Note: the PDK is modified. The flow below ran on ASAP7 with modified .lib files, in which the cells' delays, pin capacitances and power were randomly rescaled. The results are therefore not those of the original ASAP7. The other PDK files (.lef, .gds, wire RC) are unchanged.

--- config.mk ---
export PLATFORM = asap7
export DESIGN_NAME = result_streamer
export DESIGN_NICKNAME = d
export VERILOG_FILES = /design/src/rtl/result_streamer.sv
export SDC_FILE = /design/constraint.sdc
export NUM_CORES = 1
export LEC_CHECK = 0
export ABC_AREA = 1
export BC_NLDM_LIB_FILES = /design/modified/asap7sc7p5t_AO_RVT_FF_nldm_211120.lib /design/modified/asap7sc7p5t_INVBUF_RVT_FF_nldm_220122.lib /design/modified/asap7sc7p5t_OA_RVT_FF_nldm_211120.lib /design/modified/asap7sc7p5t_SIMPLE_RVT_FF_nldm_211120.lib /design/modified/asap7sc7p5t_SEQ_RVT_FF_nldm_220123.lib
export BUFFER_PORTS_ARGS = -buffer_cell BUFx2_ASAP7_75t_R
export CAP_MARGIN = 20
export CORE_MARGIN = 3
export CORE_UTILIZATION = 40
export CORNER = BC
export DETAILED_ROUTE_END_ITERATION = 16
export HOLD_SLACK_MARGIN = 2.0
export PLACE_DENSITY_LB_ADDON = 0.1
export SYNTH_ARGS = -nofsm -noshare
export SYNTH_HDL_FRONTEND = slang
export SYNTH_SLANG_ARGS = --single-unit
--- constraint.sdc ---
# times in ps, capacitances in fF
create_clock -name clock -period 280 [get_ports clock]
set_clock_uncertainty 10 [all_clocks]
set_input_delay 42 -clock clock [delete_from_list [all_inputs] [get_ports clock]]
set_output_delay 42 -clock clock [all_outputs]
set_load 0.5 [all_outputs]
--- src/rtl/result_streamer.sv ---
// Streams the binarised result memory to the host link, 8 pixels per byte (MSB = first pixel).
// Runs once per reset after global_state reaches the output phase; finished is sticky.
//
// state   | meaning
// --------+---------------------------------------------------------------
// S_IDLE  | waiting for global_state==3 with finished low
// S_FETCH | issuing 8 reads, shifting in data one cycle behind the address
// S_SEND  | byte held on oTxData/oTxValid until the sink accepts it
// S_DONE  | all bytes accepted; no further reads or bytes until reset
module result_streamer #(
    parameter int WIDTH_BITS  = 8,
    parameter int HEIGHT_BITS = 8,
    parameter int WIDTH       = 2**WIDTH_BITS,
    parameter int HEIGHT      = 2**HEIGHT_BITS
) (
    input  logic                   clock,
    input  logic                   not_reset,
    input  logic [2:0]             global_state,
    output logic [WIDTH_BITS-1:0]  oResultCol,
    output logic [HEIGHT_BITS-1:0] oResultRow,
    input  logic                   iResultData,
    output logic [7:0]             oTxData,
    output logic                   oTxValid,
    input  logic                   iTxReady,
    output logic                   finished
);

    localparam int POS_W     = WIDTH_BITS + HEIGHT_BITS;
    localparam int NUM_BYTES = (WIDTH * HEIGHT) / 8;
    localparam int BC_W      = (POS_W > 3) ? (POS_W - 3) : 1;
    localparam logic [BC_W-1:0] LAST_BYTE = BC_W'(NUM_BYTES - 1);
    localparam logic [2:0] OUTPUT_PHASE = 3'd3;

    typedef enum logic [1:0] {
        S_IDLE,
        S_FETCH,
        S_SEND,
        S_DONE
    } state_t;

    state_t            state_q, state_d;
    logic [POS_W-1:0]  pos_q, pos_d;
    logic [3:0]        issue_cnt_q, issue_cnt_d;
    logic [7:0]        shift_q, shift_d;
    logic [BC_W-1:0]   byte_cnt_q, byte_cnt_d;
    logic [7:0]        tx_data_q, tx_data_d;
    logic              tx_valid_q, tx_valid_d;
    logic              finished_q, finished_d;

    always_ff @(posedge clock or negedge not_reset) begin
        if (!not_reset) begin
            state_q     <= S_IDLE;
            pos_q       <= '0;
            issue_cnt_q <= '0;
            shift_q     <= '0;
            byte_cnt_q  <= '0;
            tx_data_q   <= '0;
            tx_valid_q  <= 1'b0;
            finished_q  <= 1'b0;
        end else begin
            state_q     <= state_d;
            pos_q       <= pos_d;
            issue_cnt_q <= issue_cnt_d;
            shift_q     <= shift_d;
            byte_cnt_q  <= byte_cnt_d;
            tx_data_q   <= tx_data_d;
            tx_valid_q  <= tx_valid_d;
            finished_q  <= finished_d;
        end
    end

    always_comb begin
        state_d     = state_q;
        pos_d       = pos_q;
        issue_cnt_d = issue_cnt_q;
        shift_d     = shift_q;
        byte_cnt_d  = byte_cnt_q;
        tx_data_d   = tx_data_q;
        tx_valid_d  = tx_valid_q;
        finished_d  = finished_q;

        case (state_q)
            S_IDLE: begin
                if (global_state == OUTPUT_PHASE && !finished_q) begin
                    issue_cnt_d = '0;
                    state_d     = S_FETCH;
                end
            end

            S_FETCH: begin
                // issue_cnt counts cycles in this byte; the bit read at count k-1 arrives at count k
                if (issue_cnt_q != 4'd0) begin
                    shift_d = {shift_q[6:0], iResultData};
                end
                if (issue_cnt_q < 4'd8) begin
                    pos_d       = pos_q + POS_W'(1);
                    issue_cnt_d = issue_cnt_q + 4'd1;
                end else begin
                    tx_data_d   = {shift_q[6:0], iResultData};
                    tx_valid_d  = 1'b1;
                    issue_cnt_d = '0;
                    state_d     = S_SEND;
                end
            end

            S_SEND: begin
                if (tx_valid_q && iTxReady) begin
                    tx_valid_d = 1'b0;
                    if (byte_cnt_q == LAST_BYTE) begin
                        byte_cnt_d = '0;
                        finished_d = 1'b1;
                        state_d    = S_DONE;
                    end else begin
                        byte_cnt_d = byte_cnt_q + BC_W'(1);
                        state_d    = S_FETCH;
                    end
                end
            end

            S_DONE: begin
                tx_valid_d = 1'b0;
                pos_d      = '0;
                finished_d = 1'b1;
            end

            default: begin
                state_d = S_IDLE;
            end
        endcase
    end

    assign oResultCol = pos_q[WIDTH_BITS-1:0];
    assign oResultRow = pos_q[POS_W-1 -: HEIGHT_BITS];
    assign oTxData    = tx_data_q;
    assign oTxValid   = tx_valid_q;
    assign finished   = finished_q;

endmodule

--- asap7_excerpts/config.mk ---
# Some lines of asap7/config.mk
# A value set with ?= is a default, which the design's own settings replace.
export DONT_USE_CELLS          = *x1p*_ASAP7* *xp*_ASAP7*
export DONT_USE_CELLS          += SDF* ICG*
export IO_PLACER_H             ?= M4
export IO_PLACER_V             ?= M5
export MIN_ROUTING_LAYER       ?= M2
export MIN_CLK_ROUTING_LAYER   ?= M4
export MAX_ROUTING_LAYER       ?= M7
--- asap7_excerpts/tech.lef ---
# Some lines of asap7/lef/asap7_tech_1x_201209.lef
LAYER M1
  TYPE ROUTING ;
  DIRECTION VERTICAL ;
  PITCH 0.036 ;
  WIDTH 0.018 ;
END M1
LAYER M2
  TYPE ROUTING ;
  DIRECTION HORIZONTAL ;
  WIDTH 0.018 ;
  PITCH 0.045 0.036 ;
END M2
LAYER M3
  TYPE ROUTING ;
  DIRECTION VERTICAL ;
  PITCH 0.036 ;
  WIDTH 0.018 ;
END M3
LAYER M4
  TYPE ROUTING ;
  DIRECTION HORIZONTAL ;
  PITCH 0.048 ;
  WIDTH 0.024 ;
END M4
LAYER M5
  TYPE ROUTING ;
  DIRECTION VERTICAL ;
  PITCH 0.048 ;
  WIDTH 0.024 ;
END M5
LAYER M6
  TYPE ROUTING ;
  DIRECTION HORIZONTAL ;
  PITCH 0.064 ;
  WIDTH 0.032 ;
END M6
LAYER M7
  TYPE ROUTING ;
  DIRECTION VERTICAL ;
  PITCH 0.064 ;
  WIDTH 0.032 ;
  TYPE ROUTING ;
  DIRECTION VERTICAL ;
END M7
# Some lines of asap7/lef/asap7sc7p5t_28_R_1x_220121a.lef
SITE asap7sc7p5t
  CLASS CORE ;
  SIZE 0.054 BY 0.270 ;
END asap7sc7p5t
--- asap7_excerpts/setRC.tcl ---
# Some lines of asap7/setRC.tcl
# kohm/um and fF/um, for estimates until the routed wires are extracted.
set_layer_rc -layer M2 -resistance 4.62311E-02 -capacitance 1.84542E-01
set_layer_rc -layer M3 -resistance 3.63251E-02 -capacitance 1.53955E-01
set_layer_rc -layer M4 -resistance 2.03083E-02 -capacitance 1.89434E-01
set_layer_rc -layer M5 -resistance 1.93005E-02 -capacitance 1.71593E-01
set_layer_rc -layer M6 -resistance 1.18619E-02 -capacitance 1.76146E-01
set_layer_rc -layer M7 -resistance 1.25311E-02 -capacitance 1.47030E-01
set_wire_rc -signal -resistance 3.23151E-02 -capacitance 1.73323E-01
set_wire_rc -clock -resistance 5.13971E-02 -capacitance 1.44549E-01
--- asap7_excerpts/modified/cells.lib ---
/* modified .lib (not the original values) */
/* An excerpt, not the whole library; the values are the modified ones that the flow read. It holds,
   for a selection of cell families, the type with the most instances after synthesis of the first
   run. It also covers part of the worst setup path after synthesis of the first run. Delay tables
   are given for some arcs of that path, cut to the rows and columns near its slews and loads. The
   other tables are samples, cut to their first index points. Units and nominal conditions, the same
   in each file, are given once. Everything else is left out. */
/* /design/modified/asap7sc7p5t_AO_RVT_FF_nldm_211120.lib (modified) */
library (asap7sc7p5t_AO_RVT_FF_nldm_211120) {
  delay_model : table_lookup;
  capacitive_load_unit (1,ff);
  leakage_power_unit : "1pW";
  time_unit : "1ps";
  voltage_unit : "1V";
  nom_voltage : 0.77;
  lu_table_template (delay_template_7x7_x1) {
    variable_1 : input_net_transition;
    variable_2 : total_output_net_capacitance;
  }
  cell (AO21x1_ASAP7_75t_R) {
    area : 0.08748;
    leakage_power () {
      value : 99.2383;
    }
    pin (Y) {
      direction : output;
      function : "(A1 * A2) + (B)";
      max_capacitance : 46.08;
      timing () {
        related_pin : "A1";
        timing_sense : positive_unate;
        timing_type : combinational;
        cell_rise (delay_template_7x7_x1) {
          index_1 ("5, 10");
          index_2 ("0.72, 1.44, 2.88");
          values ( \
            "13.2899, 15.7416, 20.133", \
            "14.2362, 16.6919, 21.0775" \
          );
        }
      }
    }
    pin (A1) {
      direction : input;
      capacitance : 0.595208;
      rise_capacitance : 0.595208;
      fall_capacitance : 0.587133;
    }
    pin (A2) {
      direction : input;
      capacitance : 0.608806;
      rise_capacitance : 0.608806;
      fall_capacitance : 0.608641;
    }
    pin (B) {
      direction : input;
      capacitance : 0.609084;
      rise_capacitance : 0.601745;
      fall_capacitance : 0.609084;
    }
  }
}
/* /design/modified/asap7sc7p5t_INVBUF_RVT_FF_nldm_220122.lib (modified) */
library (asap7sc7p5t_INVBUF_RVT_FF_nldm_211120) {
  lu_table_template (delay_template_7x7_x1) {
    variable_1 : input_net_transition;
    variable_2 : total_output_net_capacitance;
  }
  power_lut_template (power_template_7x7_x1) {
    variable_1 : input_transition_time;
    variable_2 : total_output_net_capacitance;
  }
  cell (BUFx6f_ASAP7_75t_R) {
    area : 0.1458;
    leakage_power () {
      value : 292.242;
    }
    pin (Y) {
      direction : output;
      function : "A";
      max_capacitance : 184.32;
      timing () {
        related_pin : "A";
        timing_sense : positive_unate;
        timing_type : combinational;
        cell_fall (delay_template_7x7_x1) {
          index_1 ("10, 20");
          index_2 ("5.76, 11.52");
          values ( \
            "19.9289, 23.6009", \
            "24.0527, 27.6574" \
          );
        }
      }
    }
    pin (A) {
      direction : input;
      capacitance : 1.5598;
      rise_capacitance : 1.5598;
      fall_capacitance : 1.55566;
    }
  }
  cell (INVx1_ASAP7_75t_R) {
    area : 0.04374;
    leakage_power () {
      value : 43.7057;
    }
    pin (Y) {
      direction : output;
      function : "!A";
      max_capacitance : 46.08;
      internal_power () {
        related_pin : "A";
        rise_power (power_template_7x7_x1) {
          index_1 ("5, 10, 20");
          index_2 ("0.72, 1.44");
          values ( \
            "0.104596, 0.107725", \
            "0.100708, 0.102591", \
            "0.102066, 0.102802" \
          );
        }
      }
    }
    pin (A) {
      direction : input;
      capacitance : 0.847808;
      rise_capacitance : 0.847761;
      fall_capacitance : 0.847808;
    }
  }
  cell (INVx2_ASAP7_75t_R) {
    area : 0.05832;
    pin (Y) {
      direction : output;
      function : "!A";
      max_capacitance : 92.16;
      timing () {
        related_pin : "A";
        timing_sense : negative_unate;
        timing_type : combinational;
        cell_rise (delay_template_7x7_x1) {
          index_1 ("10, 20");
          index_2 ("2.88, 5.76");
          values ( \
            "6.48225, 9.3711", \
            "8.5598, 12.0376" \
          );
        }
      }
    }
    pin (A) {
      direction : input;
      capacitance : 1.63736;
      rise_capacitance : 1.63617;
      fall_capacitance : 1.63736;
    }
  }
}
/* /design/modified/asap7sc7p5t_OA_RVT_FF_nldm_211120.lib (modified) */
library (asap7sc7p5t_OA_RVT_FF_nldm_211120) {
  lu_table_template (delay_template_7x7_x1) {
    variable_1 : input_net_transition;
    variable_2 : total_output_net_capacitance;
  }
  cell (OAI21x1_ASAP7_75t_R) {
    area : 0.11664;
    leakage_power () {
      value : 65.9337;
    }
    pin (Y) {
      direction : output;
      function : "(!A1 * !A2) + (!B)";
      max_capacitance : 46.08;
      timing () {
        related_pin : "A1";
        timing_sense : negative_unate;
        timing_type : combinational;
        cell_rise (delay_template_7x7_x1) {
          index_1 ("5, 10");
          index_2 ("0.72, 1.44");
          values ( \
            "9.91133, 12.4021", \
            "11.8684, 14.32" \
          );
        }
      }
    }
    pin (A1) {
      direction : input;
      capacitance : 1.20203;
      rise_capacitance : 1.20203;
      fall_capacitance : 1.18817;
    }
    pin (A2) {
      direction : input;
      capacitance : 1.04655;
      rise_capacitance : 1.04528;
      fall_capacitance : 1.04655;
    }
    pin (B) {
      direction : input;
      capacitance : 1.33752;
      rise_capacitance : 1.33692;
      fall_capacitance : 1.33752;
    }
  }
}
/* /design/modified/asap7sc7p5t_SIMPLE_RVT_FF_nldm_211120.lib (modified) */
library (asap7sc7p5t_SIMPLE_RVT_FF_nldm_250407) {
  lu_table_template (delay_template_7x7) {
    variable_1 : input_net_transition;
    variable_2 : total_output_net_capacitance;
  }
  power_lut_template (power_template_7x7) {
    variable_1 : input_transition_time;
    variable_2 : total_output_net_capacitance;
  }
  cell (AND3x1_ASAP7_75t_R) {
    area : 0.08748;
    cell_leakage_power : 54.81;
    leakage_power () {
      value : 54.81;
    }
    pin (Y) {
      direction : output;
      function : "(A * B * C)";
      max_capacitance : 46.08;
      timing () {
        related_pin : "A";
        timing_sense : positive_unate;
        timing_type : combinational;
        cell_rise (delay_template_7x7) {
          index_1 ("5, 10");
          index_2 ("0.72, 1.44");
          values ( \
            "20.6844, 24.0461", \
            "22.3334, 25.6764" \
          );
        }
      }
    }
    pin (A) {
      direction : input;
      capacitance : 0.633722;
      rise_capacitance : 0.632849;
      fall_capacitance : 0.633722;
    }
    pin (B) {
      direction : input;
      capacitance : 0.594074;
      rise_capacitance : 0.594074;
      fall_capacitance : 0.583238;
    }
    pin (C) {
      direction : input;
      capacitance : 0.626054;
      rise_capacitance : 0.626054;
      fall_capacitance : 0.614474;
    }
  }
  cell (NAND2x1_ASAP7_75t_R) {
    area : 0.08748;
    cell_leakage_power : 83.9762;
    leakage_power () {
      value : 83.9762;
    }
    pin (Y) {
      direction : output;
      function : "(!A) + (!B)";
      max_capacitance : 46.08;
      timing () {
        related_pin : "B";
        timing_sense : negative_unate;
        timing_type : combinational;
        cell_fall (delay_template_7x7) {
          index_1 ("5, 10, 20, 40, 80");
          index_2 ("0.72, 1.44, 2.88");
          values ( \
            "4.82564, 6.27916, 9.08845", \
            "5.90387, 7.64451, 10.5131", \
            "7.15015, 9.46074, 13.1326", \
            "8.56316, 11.664, 16.521", \
            "9.96778, 13.9737, 20.4882" \
          );
        }
      }
    }
    pin (A) {
      direction : input;
      capacitance : 1.46741;
      rise_capacitance : 1.46741;
      fall_capacitance : 1.42162;
    }
    pin (B) {
      direction : input;
      capacitance : 1.46955;
      rise_capacitance : 1.46736;
      fall_capacitance : 1.46955;
    }
  }
  cell (NOR2x1_ASAP7_75t_R) {
    area : 0.08748;
    cell_leakage_power : 35.7809;
    leakage_power () {
      value : 35.7809;
    }
    pin (Y) {
      direction : output;
      function : "(!A * !B)";
      max_capacitance : 46.08;
      timing () {
        related_pin : "B";
        timing_sense : negative_unate;
        timing_type : combinational;
        cell_rise (delay_template_7x7) {
          index_1 ("10, 20");
          index_2 ("2.88, 5.76, 11.52");
          values ( \
            "13.5106, 21.1161, 36.175", \
            "16.6958, 24.339, 39.4277" \
          );
        }
      }
      internal_power () {
        related_pin : "B";
        rise_power (power_template_7x7) {
          index_1 ("5, 10");
          index_2 ("0.72, 1.44");
          values ( \
            "0.576949, 0.590283", \
            "0.562125, 0.573182" \
          );
        }
      }
    }
    pin (A) {
      direction : input;
      capacitance : 1.06765;
      rise_capacitance : 1.0317;
      fall_capacitance : 1.06765;
    }
    pin (B) {
      direction : input;
      capacitance : 1.08211;
      rise_capacitance : 1.08211;
      fall_capacitance : 1.08019;
    }
  }
  cell (OR4x1_ASAP7_75t_R) {
    area : 0.10206;
    cell_leakage_power : 51.9005;
    leakage_power () {
      value : 51.9005;
    }
    pin (Y) {
      direction : output;
      function : "(A) + (B) + (C) + (D)";
      max_capacitance : 46.08;
      timing () {
        related_pin : "B";
        timing_sense : positive_unate;
        timing_type : combinational;
        cell_fall (delay_template_7x7) {
          index_1 ("10, 20");
          index_2 ("1.44, 2.88, 5.76");
          values ( \
            "24.5296, 28.7134, 35.7622", \
            "26.4281, 30.614, 37.6699" \
          );
        }
      }
    }
    pin (A) {
      direction : input;
      capacitance : 0.676638;
      rise_capacitance : 0.676638;
      fall_capacitance : 0.675041;
    }
    pin (B) {
      direction : input;
      capacitance : 0.632054;
      rise_capacitance : 0.620208;
      fall_capacitance : 0.632054;
    }
    pin (C) {
      direction : input;
      capacitance : 0.630704;
      rise_capacitance : 0.617656;
      fall_capacitance : 0.630704;
    }
    pin (D) {
      direction : input;
      capacitance : 0.649356;
      rise_capacitance : 0.63517;
      fall_capacitance : 0.649356;
    }
  }
  cell (TIEHIx1_ASAP7_75t_R) {
    area : 0.04374;
    cell_leakage_power : 1.01187;
    leakage_power () {
      value : 1.01187;
    }
    pin (H) {
      direction : output;
      function : "1";
    }
  }
  cell (XOR2x2_ASAP7_75t_R) {
    area : 0.16038;
    cell_leakage_power : 220.808;
    leakage_power () {
      value : 220.808;
    }
    pin (Y) {
      direction : output;
      function : "(A * !B) + (!A * B)";
      max_capacitance : 92.16;
      timing () {
        related_pin : "A";
        timing_sense : non_unate;
        timing_type : combinational;
        cell_rise (delay_template_7x7) {
          index_1 ("10, 20, 40");
          index_2 ("1.44, 2.88");
          values ( \
            "23.9633, 26.4891", \
            "26.4525, 28.9804", \
            "30.1331, 32.641" \
          );
        }
      }
    }
    pin (A) {
      direction : input;
      capacitance : 1.40411;
      rise_capacitance : 1.29539;
      fall_capacitance : 1.40411;
    }
    pin (B) {
      direction : input;
      capacitance : 1.52525;
      rise_capacitance : 1.52525;
      fall_capacitance : 1.51603;
    }
  }
}
/* /design/modified/asap7sc7p5t_SEQ_RVT_FF_nldm_220123.lib (modified) */
library (asap7sc7p5t_SEQ_RVT_FF_nldm_220123) {
  lu_table_template (delay_template_7x7) {
    variable_1 : input_net_transition;
    variable_2 : total_output_net_capacitance;
  }
  power_lut_template (passive_power_template_7x1) {
    variable_1 : input_transition_time;
  }
  cell (DFFASRHQNx1_ASAP7_75t_R) {
    area : 0.37908;
    leakage_power () {
      value : 196.391;
    }
    pin (QN) {
      direction : output;
      function : "IQN";
      max_capacitance : 46.08;
      timing () {
        related_pin : "CLK";
        timing_sense : non_unate;
        timing_type : rising_edge;
        cell_fall (delay_template_7x7) {
          index_1 ("5, 10");
          index_2 ("1.44, 2.88");
          values ( \
            "36.3966, 42.0809", \
            "37.7801, 43.465" \
          );
        }
      }
    }
    pin (CLK) {
      direction : input;
      capacitance : 0.603782;
      rise_capacitance : 0.603782;
      fall_capacitance : 0.60355;
      internal_power () {
        when : "(!D * !RESETN * !SETN * !QN)";
        rise_power (passive_power_template_7x1) {
          index_1 ("5, 10, 20");
          values ( \
            "0.25422, 0.250542, 0.246979" \
          );
        }
      }
    }
    pin (D) {
      direction : input;
      capacitance : 0.748115;
      rise_capacitance : 0.748115;
      fall_capacitance : 0.744613;
    }
    pin (RESETN) {
      direction : input;
      capacitance : 0.963491;
      rise_capacitance : 0.963491;
      fall_capacitance : 0.960364;
    }
    pin (SETN) {
      direction : input;
      capacitance : 1.39735;
      rise_capacitance : 1.39453;
      fall_capacitance : 1.39735;
    }
    ff (IQN,IQNN) {
      clear : "!SETN";
      clocked_on : "CLK";
      next_state : "!D";
      preset : "!RESETN";
    }
  }
}
# results with the modified .lib
After elaboration in Yosys (flattened, before gate mapping)
Index checks and enable logic that the tools add are counted.
{ "totals": {"reg_bits": 52, "in_bits": 7, "output_inout_bits": 26, "wordCells": 58} }
{ "op_classes": {"addsub": 3, "magnitude_cmp": 1, "n_eq_ne": 10, "n_mux": 17, "bitwise": 1, "n_reduce_logical": 18} }
{ "ops": {"columns": ["operator", "n"], "rows": [
  ["case mux 16 bit (2 select lines)", 1],
  ["adder 16 x 1 -> 16 bit, second input constant", 1],
  ["two-way mux 16 bit", 1],
  ["adder 13 x 1 -> 13 bit, second input constant", 1],
  ["== test 13 bit, second input constant", 1],
  ["two-way mux 13 bit", 1],
  ["inequality test 2 bit, second input constant", 5],
  ["AND reduction 2 bit", 5],
  ["two-way mux 2 bit", 4],
  ["two-way mux 4 bit", 2],
  ["case mux 4 bit (2 select lines)", 1],
  ["case mux 2 bit (3 select lines)", 1],
  ["AND reduction 3 bit", 2],
  ["nonzero test 2 bit", 3],
  ["nonzero test 3 bit", 2],
  ["adder 4 x 1 -> 4 bit, second input constant", 1],
  ["== test 2 bit, second input constant", 2],
  ["less-than comparator 4 bit, second input constant", 1],
  ["two-way mux 1 bit", 4],
  ["AND reduction 4 bit", 1],
  ["nonzero test 4 bit", 1],
  ["== test 3 x 2 -> 1 bit, second input constant", 1],
  ["case mux 1 bit (3 select lines)", 1],
  ["== test 2 x 1 -> 1 bit, second input constant", 1],
  ["5 further kinds", 6]
]} }

Logic depth before layout (Yosys ltp)
Gate-level depths: netlist of the first run.
{ "logic_depth": {"word_depth": 4, "depth_mapped": 9, "ltp_nobuf": 8} }

Worst setup path before layout of the first run
OpenSTA, ideal clock, no wires.
{ "synth_timing": {"kind": "flip-flop to flip-flop", "startpoint": "register state_q[1]", "endpoint": "register byte_cnt_q[11]", "setup_ps": 13.2, "t_arrival_ps": 174.3, "required_time_ps": 256.8, "slack_ps": 82.5, "stages_incl_launch_ff": 9, "n_path_buf": 2, "synth_period_minus_slack_ps": 197.5, "cell_sequence": "DFFASRHQNx1 BUFx6f INVx2 NAND2x1 OR4x1 BUFx6f NOR2x1 NAND2x1 XOR2x2"} }
{ "synth_via": {"elab_chain_cells": 2} }
{ "synth_rtl": {"columns": ["element", "line_no", "rtl"], "rows": [
  ["start: declaration", "41", "state_t state_q, state_d;"],
  ["start signal: assignment", "61", "state_q <= state_d;"],
  ["== test 2 bit", "82", "case (state_q)"],
  ["AND reduction 2 bit (no source line)", null, null],
  ["end signal: assignment", "65", "byte_cnt_q <= byte_cnt_d;"],
  ["end: declaration", "45", "logic [BC_W-1:0] byte_cnt_q, byte_cnt_d;"]
]} }
Every way passes these cells.
A chain may end at the register's enable or synchronous reset.

Worst setup path after layout of the first run
{ "layout_timing": {"startpoint": "register state_q[0]", "endpoint": "register pos_q[12]"} }
{ "layout_via": {"elab_chain_cells": 3, "elab_cells_between_ends": 6, "classes_between": "eq/ne: 3; mux: 1; reduce/logical: 2"} }
{ "layout_rtl": {"columns": ["element", "line_no", "rtl"], "rows": [
  ["== test 2 x 1 -> 1 bit / == test 2 bit (equally long branches)", "82", null],
  ["inequality test 2 bit (no source line) / nonzero test 2 bit (equally long branches)", null, null],
  ["AND reduction 2 bit (no source line)", null, null],
  ["end signal: assignment", "62", "pos_q <= pos_d;"],
  ["end: declaration", "42", "logic [POS_W-1:0] pos_q, pos_d;"]
]} }
Several ways; a longest one is shown, not always the timed one.

Use of the excerpt's cells after synthesis of the first run
{ "synth_cells_by_type": {"columns": ["cell_type", "n", "total_area_um2"], "rows": [
  ["INVx1", 71, 3.106],
  ["DFFASRHQNx1", 52, 19.712],
  ["NOR2x1", 52, 4.549],
  ["NAND2x1", 23, 2.012],
  ["AO21x1", 21, 1.837],
  ["OAI21x1", 9, 1.050],
  ["AND3x1", 7, 0.612],
  ["OR4x1", 5, 0.510],
  ["XOR2x2", 4, 0.642],
  ["BUFx6f", 4, 0.583],
  ["INVx2", 3, 0.175],
  ["TIEHIx1", 1, 0.044],
  ["types not in the excerpt (16)", 53, 6.911],
  ["all cells", 305, 41.743]
]} }

Worst setup path after synthesis of the first run, arc by arc
OpenSTA, ideal clock, no wires.
{ "synth_launch": {"kind": "flip-flop to flip-flop", "launch_clk_at_ps": 0.0} }
{ "synth_path_arcs": {"columns": ["cell_type", "arc", "edge_in_out", "in_slew_ps", "load_cap_fF", "cell_delay_ps", "t_out_ps"], "rows": [
  ["DFFASRHQNx1", "CLK->QN", "rise->fall", 0.0, 1.56, 35.5, 35.5],
  ["BUFx6f", "A->Y", "fall->fall", 17.7, 8.17, 24.6, 60.1],
  ["INVx2", "A->Y", "fall->rise", 14.1, 3.15, 7.6, 67.7],
  ["NAND2x1", "B->Y", "rise->fall", 9.6, 2.56, 9.8, 77.5],
  ["OR4x1", "B->Y", "fall->fall", 14.5, 1.56, 25.7, 103.2],
  ["BUFx6f", "A->Y", "fall->fall", 12.8, 6.05, 21.3, 124.5],
  ["NOR2x1", "B->Y", "fall->rise", 11.5, 2.90, 14.0, 138.5],
  ["NAND2x1", "B->Y", "rise->fall", 21.1, 2.25, 11.7, 150.2],
  ["XOR2x2", "A->Y", "fall->rise", 15.4, 0.75, 24.1, 174.3]
]} }
{ "synth_capture": {"t_arrival_ps": 174.3, "required_time_ps": 256.8, "slack_ps": 82.5} }

# results with the modified .lib
==> reports/qor.txt, run 1 <==
Max-slew violation count -> 0
Die area -> 263 sq um
Synth Register Bits -> 52
Main combinational cell family by area after synthesis -> simple AND/OR/NAND/NOR gates
Starting density of the core -> 0.423
WL final -> 704 um
IO buf count -> 32
Dominant synthesized flop cell -> DFFASRHQNx1
Slew margin rel. -> 0.644
Endpoints failing setup -> 0
Status -> finished, final reports clean
Worst setup SP type -> flop
Fin. Hold Viols -> 0
Logic pwr share -> 0.057
Vias in the first global route -> 2428
Post-cts gate resize count -> 0
Cells after synthesis -> 305
Crit path time final -> 220 ps
Cell taking the most area after synthesis -> DFFASRHQNx1
Clock sink total -> 52
Compound-Gate Fraction of Synth Area -> 0.135
Static Leak -> 24.8 nW
CP endpoint kind -> flop
Ant. Diodes -> 0
Yosys Warn Count -> 1
Max Freq -> 4550 MHz
Area delta synth->final -> 17.0%
Root buf cell -> BUFx2
Fill cells -> 550
Hold Path Origin -> iTxReady
Finished Core Util -> 0.495
Yosys cell types -> 28
Crit path launch -> state_q[0]
Largest net degree at the start of global routing -> 53
Dpl cell area -> 47.8 sq um
Total power -> 312 uW
First-pass GRT wire length -> 1170 um
Setup WS pre-CTS -> 68.1 ps
Post-DP HPWL -> 549 um
Syn avg cell area -> 0.137 sq um
All-layer global routing usage -> 0.0333
M3 routed WL -> 357 um
Cts bufs inserted -> 5
Crit path max fanout -> 9
RSZ-0062 raised after global routing -> no
Worst Hold End -> state_q[0]
Antenna Nets Post-Route -> 0
Top Ports -> 33
Max cap viols -> 0
M4 routed WL -> 29 um
Die width -> 16.2 um
Final instance area -> 48.8 sq um
Worst Path Required -> 321 ps
M2 wire length -> 291 um
Async S/R FF share, synth -> 1.00
Hold Path Class -> primary input to flop
Reg2reg path depth -> 6
WS Path Type -> flop to flop
Mapped cell area -> 41.7 sq um
R2R Path Start -> state_q[0]
Fraction of layout cells with a size suffix above 1 -> 0.193
R2R setup slack -> 60 ps
Xor and xnor area share after synthesis -> 0.0269
Crit share post-route -> 0.786
Worst hold slack -> 9.02 ps
Maximum VDD drop -> 2050 uV
Fin cells -> 466
Simple-gate share of the synthesized area -> 0.268
Worst skew pair latency -> 64 ps
Htree depth -> 2
Max Buffers Root-to-Sink -> 2
CTS tree -> done
Clock Power Share -> 0.523
Rows -> 36
Adder-Cell Fraction of Synth Area -> 0
Drt wl/cell -> 1.51 um
Post-synth top area share -> 0.472
NumNets Final -> 400
Vias/cell -> 5.47
Post-route DRC -> 0
Final GP Congestion -> 0.505
Placed cell count -> 455
Worst EP arrival -> 261 ps
R2R Path End -> pos_q[12]
Clk slew on worst S/H paths -> 53 ps
Most instantiated cells after synthesis -> INVx1, DFFASRHQNx1, NOR2x1
P_sw -> 123 uW
Hold depth -> 4
Switching Fraction -> 0.394
Core Area -> 98.7 sq um
Reg power frac -> 0.420
Post-route setup slack -> 60.0 ps
Sequential fraction of the synthesis area -> 0.472
Slew at the pin closest to its max-slew limit -> 114 ps
Most frequent cell after synthesis -> INVx1
Int Pwr -> 189 uW
Via Count -> 2548
Final setup TNS -> 0 ps
# Post-CTS Setup Buffers -> 0
Pwr dens -> 6400 nW/um^2
Top cells by area, synth -> DFFASRHQNx1, NOR2x1, INVx1
Die height -> 16.2 um
DR iter-0 viols -> 48
GRT Residual Overflow -> 0
Drt pass-1 iters -> 2
## cell usage in the layout (no fill, tap or decap)
| cell | instances |
|---|---|
| INVx1 | 71 |
| NOR2x1 | 52 |
| DFFASRHQNx1 | 52 |
| TIEHIx1 | 52 |
| BUFx2 | 40 |
| NAND2x1 | 23 |
| AO21x1 | 21 |
| AOI21x1 | 14 |
| OAI21x1 | 9 |
| NOR2x2 | 8 |
| AND3x1 | 7 |
| OR4x1 | 5 |
| OA21x2 | 5 |
| INVx2 | 4 |
| NOR3x1 | 4 |
| XOR2x2 | 4 |
| AND2x2 | 4 |
| XNOR2x2 | 3 |
| OR2x2 | 2 |
| OR3x1 | 2 |
| AO22x1 | 2 |
| AOI211x1 | 2 |
| NAND3x1 | 1 |
| AND4x1 | 1 |
| NOR3x2 | 1 |
| NAND2x2 | 1 |
| NAND3x2 | 1 |
| INVx3 | 1 |
| BUFx16f | 1 |
| BUFx6f | 1 |
## worst max path at each step
stage / to / slack, ps
CTS: pos_q[12] / 59
global route: pos_q[12] / 52
floorplan: byte_cnt_q[11] / 82
global placement: pos_q[12] / 70
finish: pos_q[12] / 60
detailed placement: pos_q[12] / 68
## power groups by stage
stage | Sequential, mW | Combinational [mW] | Clock, mW
final | 0.131 | 0.0179 | 0.163
after global routing | 0.132 | 0.0194 | 0.174
after CTS | 0.131 | 0.0179 | 0.168
after detailed placement | 0.134 | 0.0171 | 0
after global placement | 0.134 | 0.0170 | 0
after floorplan | 0.134 | 0.00791 | 0
## flip-flops by register name (all words and copies together) (netlist names)
register	count
pos_q	16
byte_cnt_q	13
oTxData	8
shift_q	7
issue_cnt_q	4
state_q	2
finished	1
oTxValid	1
## per-layer routing
| layer | GRT usage | vias up | share of wire |
|---|---|---|---|
| M1 | - | 1040 | - |
| M2 | 0.0742 | 1410 | 0.41 |
| M3 | 0.0685 | 72 | 0.51 |
| M4 | 0.00874 | 26 | 0.041 |
| M5 | 0.00933 | 0 | 0.037 |
| M6 | 0 | 0 | 0 |
| M7 | 0 | - | 0 |
## logic make-up after synthesis
family	count (synthesis)
buffers and inverters	80
DFF	52
AOI/OAI and AO/OA	53
other	1
and+or+nand+nor	112
xor gates and xnor gates	7
## final cells by class
type,count,area (sq um),area share
Sequential cell,52,19.7,0.404
Clock inverter,2,0.131,0.00269
Multi-Input combinational cell,172,17.9,0.368
Tie cell,52,2.27,0.0466
Clock buffer,6,0.685,0.0140
Tap cell,72,2.10,0.0430
Timing Repair Buffer,36,2.70,0.0552
Inverter,74,3.28,0.0672
## what timing repair did
item / CTS / global route
endpoints found under the setup margin: 0 / 0
endpoints found under the hold margin: 38 / 0
hold buffers: 3 / 0
## critical path: stages, from the launching register on
cell,delay (ps)
DFFASRHQNx1,69
AO21x1,46
NOR3x2,32
NAND2x2,16
NOR2x2,14
NOR2x2,10
NOR2x2,7
(Power assumes the default switching activity.)
==> inputs of run 2 (changes only) <==
==> constraint.sdc (replaced) <==
# times in ps, capacitances in fF
create_clock -name clock -period 180 [get_ports clock]
set_clock_uncertainty 10 [all_clocks]
set_input_delay 27 -clock clock [delete_from_list [all_inputs] [get_ports clock]]
set_output_delay 27 -clock clock [all_outputs]
set_load 0.5 [all_outputs]
# results with the modified .lib
==> run 2 against run 1 <==
Sequential cell count did not move; total power is 75% higher; non-clock buffer count up 72; design area rose by 18%; core utilization up 8.7 points; critical path type unchanged; count of clock-buffer cells in the layout is 1 higher; combinational power rose by 77%; wire length rose by 10%; the run now ends with negative setup slack unresolved; register-to-register slack got worse by 75 ps; critical endpoint unchanged; first-iteration DRC count is 25% lower; die area stayed put; hold slack lost 2.6 ps.
==> reports/qor.txt, run 2 (synthesis gave the netlist of run 1 again) <==
Top Ports -> 33 (unchanged)
Crit path max fanout -> 7 (was 9)
Finished Core Util -> 0.582 (was 0.495)
Pwr dens -> 9500 nW/um^2 (was 6400 nW/um^2)
Most common cell type on the critical path -> NOR2x2 (unchanged)
Largest stage delay on the critical path -> 62 ps (was 69 ps)
Static Leak -> 38.2 nW (was 24.8 nW)
Final GP Congestion -> 0.518 (was 0.505)
M2 wire length -> 320 um (was 291 um)
Worst skew pair latency -> 65 ps (was 64 ps)
Dpl cell area -> 51.0 sq um (was 47.8 sq um)
Status -> complete, but fails checks (was finished, final reports clean)
Drt wl/cell -> 1.44 um (was 1.51 um)
GRT Residual Overflow -> 0 (unchanged)
Cts bufs inserted -> 5 (unchanged)
Failing checks -> negative setup slack
M4 routed WL -> 48 um (was 29 um)
All-layer global routing usage -> 0.0369 (was 0.0333)
CTS tree -> done (unchanged)
Worst setup SP type -> flop (unchanged)
Max FFs per register -> 16 (unchanged)
Largest net degree at the start of global routing -> 25 (was 53)
WS Path Type -> flop to flop (unchanged)
Worst path slowest cell -> DFFASRHQNx1 (unchanged)
Post-route DRC -> 0 (unchanged)
DR iter-0 viols -> 36 (was 48)
Final instance area -> 57.4 sq um (was 48.8 sq um)
Fraction of layout cells with a size suffix above 1 -> 0.365 (was 0.193)
Slew margin rel. -> 0.821 (was 0.644)
Root buf cell -> BUFx2 (unchanged)
Slew at the pin closest to its max-slew limit -> 57.2 ps (was 114 ps)
Setup WS pre-CTS -> -19.7 ps (was 68.1 ps)
Die height -> 16.2 um (unchanged)
Drt pass-1 iters -> 2 (unchanged)
Max cap viols -> 0 (unchanged)
Via Count -> 2842 (was 2548)
RSZ-0062 raised after global routing -> yes (was no)
Post-route setup slack -> -14.9 ps (was 60.0 ps)
Htree depth -> 2 (unchanged)
Starting density of the core -> 0.423 (unchanged)
Hold Path Class -> primary input to flop (unchanged)
Maximum VDD drop -> 4180 uV (was 2050 uV)
Worst Path Required -> 222 ps (was 321 ps)
Most frequent cells in the layout -> BUFx3, INVx1, DFFASRHQNx1, TIEHIx1, NOR2x1 (was INVx1, NOR2x1, DFFASRHQNx1, TIEHIx1, BUFx2)
Crit path time final -> 195 ps (was 220 ps)
Total power -> 545 uW (was 312 uW)
First-pass GRT wire length -> 1300 um (was 1170 um)
Max Buffers Root-to-Sink -> 2 (unchanged)
Fin. Hold Viols -> 0 (unchanged)
Clock sink total -> 52 (unchanged)
Most common cell after layout, fill and taps aside -> BUFx3 (was INVx1)
Post-DP HPWL -> 582 um (was 549 um)
Top reg by flops -> pos_q (unchanged)
NumNets Final -> 475 (was 400)
Max Freq -> 5130 MHz (was 4550 MHz)
Cell Chain, Critical Path -> AO21x2 -> NOR3x2 -> NAND2x2 -> NOR2x2 -> NOR2x2 -> NOR2x2 (was AO21x1 -> NOR3x2 -> NAND2x2 -> NOR2x2 -> NOR2x2 -> NOR2x2)
Vias/cell -> 5.25 (was 5.47)
CP endpoint kind -> flop (unchanged)
Area delta synth->final -> 37.6% (was 17.0%)
Worst EP arrival -> 237 ps (was 261 ps)
Clk slew on worst S/H paths -> 55 ps (was 53 ps)
Endpoints failing setup -> 37 (was 0)
Max-slew violation count -> 0 (unchanged)
Rows -> 36 (unchanged)
Vias in the first global route -> 2753 (was 2428)
M3 routed WL -> 392 um (was 357 um)
WL final -> 777 um (was 704 um)
Ant. Diodes -> 0 (unchanged)
Antenna Nets Post-Route -> 0 (unchanged)
Die area -> 263 sq um (unchanged)
IO buf count -> 32 (unchanged)
Fill cells -> 580 (was 550)
Core Area -> 98.7 sq um (unchanged)
Die width -> 16.2 um (unchanged)
Crit share post-route -> 1.08 (was 0.786)
[run 2: changes by cell type in the layout (fill, tap and decap cells not counted), moves of 6 or more]
cell and delta:
BUFx3 +80, BUFx2 -17, BUFx6f +9, NOR2x2 +9
INVx1 -8, NOR2x1 -6
[run 2: repair_timing]
action	4_1_cts	5_1_grt
cloned	4	0
setup endpoints to repair	56	64
setup buffers	26	8
endpoints found under the hold margin	27	1
hold buffers	8	1
pin swaps	16	23
resized for setup	27	22
[run 2: power by group]
group	switching, mW	leakage (nW)	internal, mW
logic	0.0250	31.3	0.00670
registers	0	5.73	0.204
clock network	0.175	1.08	0.134
[run 2: critical path, delay by kind of cell, from the launching register on]
family,cells,cell delay (ps)
compound gates,1,37
simple gates,5,72
flops,1,62
[run 2: final timing paths]
kind	to	startpoint	slack, ps	cells after the start
setup / recovery	pos_q[12]	state_q[0]	-15	6
hold / removal	byte_cnt_q[1]	iTxReady	6	5
setup reg to reg	pos_q[12]	state_q[0]	-15	6
hold reg to reg	byte_cnt_q[7]	byte_cnt_q[7]	31	1
max in group asynchronous	pos_q[2]	not_reset	106	5
min in group asynchronous	oTxData[1]	not_reset	22	5
[run 2: cell type report]
class,count,area [sq um],area share
Inverter,74,3.44,0.0599
Tie cell,52,2.27,0.0396
Tap cell,72,2.10,0.0366
Clock inverter,1,0.102,0.00178
Multi-Input combinational cell,175,19.0,0.331
Timing Repair Buffer,108,9.77,0.170
Clock buffer,7,1.01,0.0175
Sequential cell,52,19.7,0.343
[run 2: per-layer routing]
metal  part of all wire  up-vias  global-route usage
M7                    0        -                   0
M6                    0        0                   0
M5                0.021        0             0.00797
M4                0.062       20              0.0119
M3                 0.50       83              0.0772
M2                 0.41     1547              0.0807
M1                    -     1192                   -
[run 2: metrics by stage]
step | TNS (ps) | hold WS, ps | instances
after floorplan | -111 | 1.79 | 356
after global placement | -159 | 27.3 | 486
after detailed placement | -212 | 28.1 | 486
after CTS | -223 | 4.40 | 532
after global routing | -507 | 5.26 | 541
final | -239 | 6.38 | 541
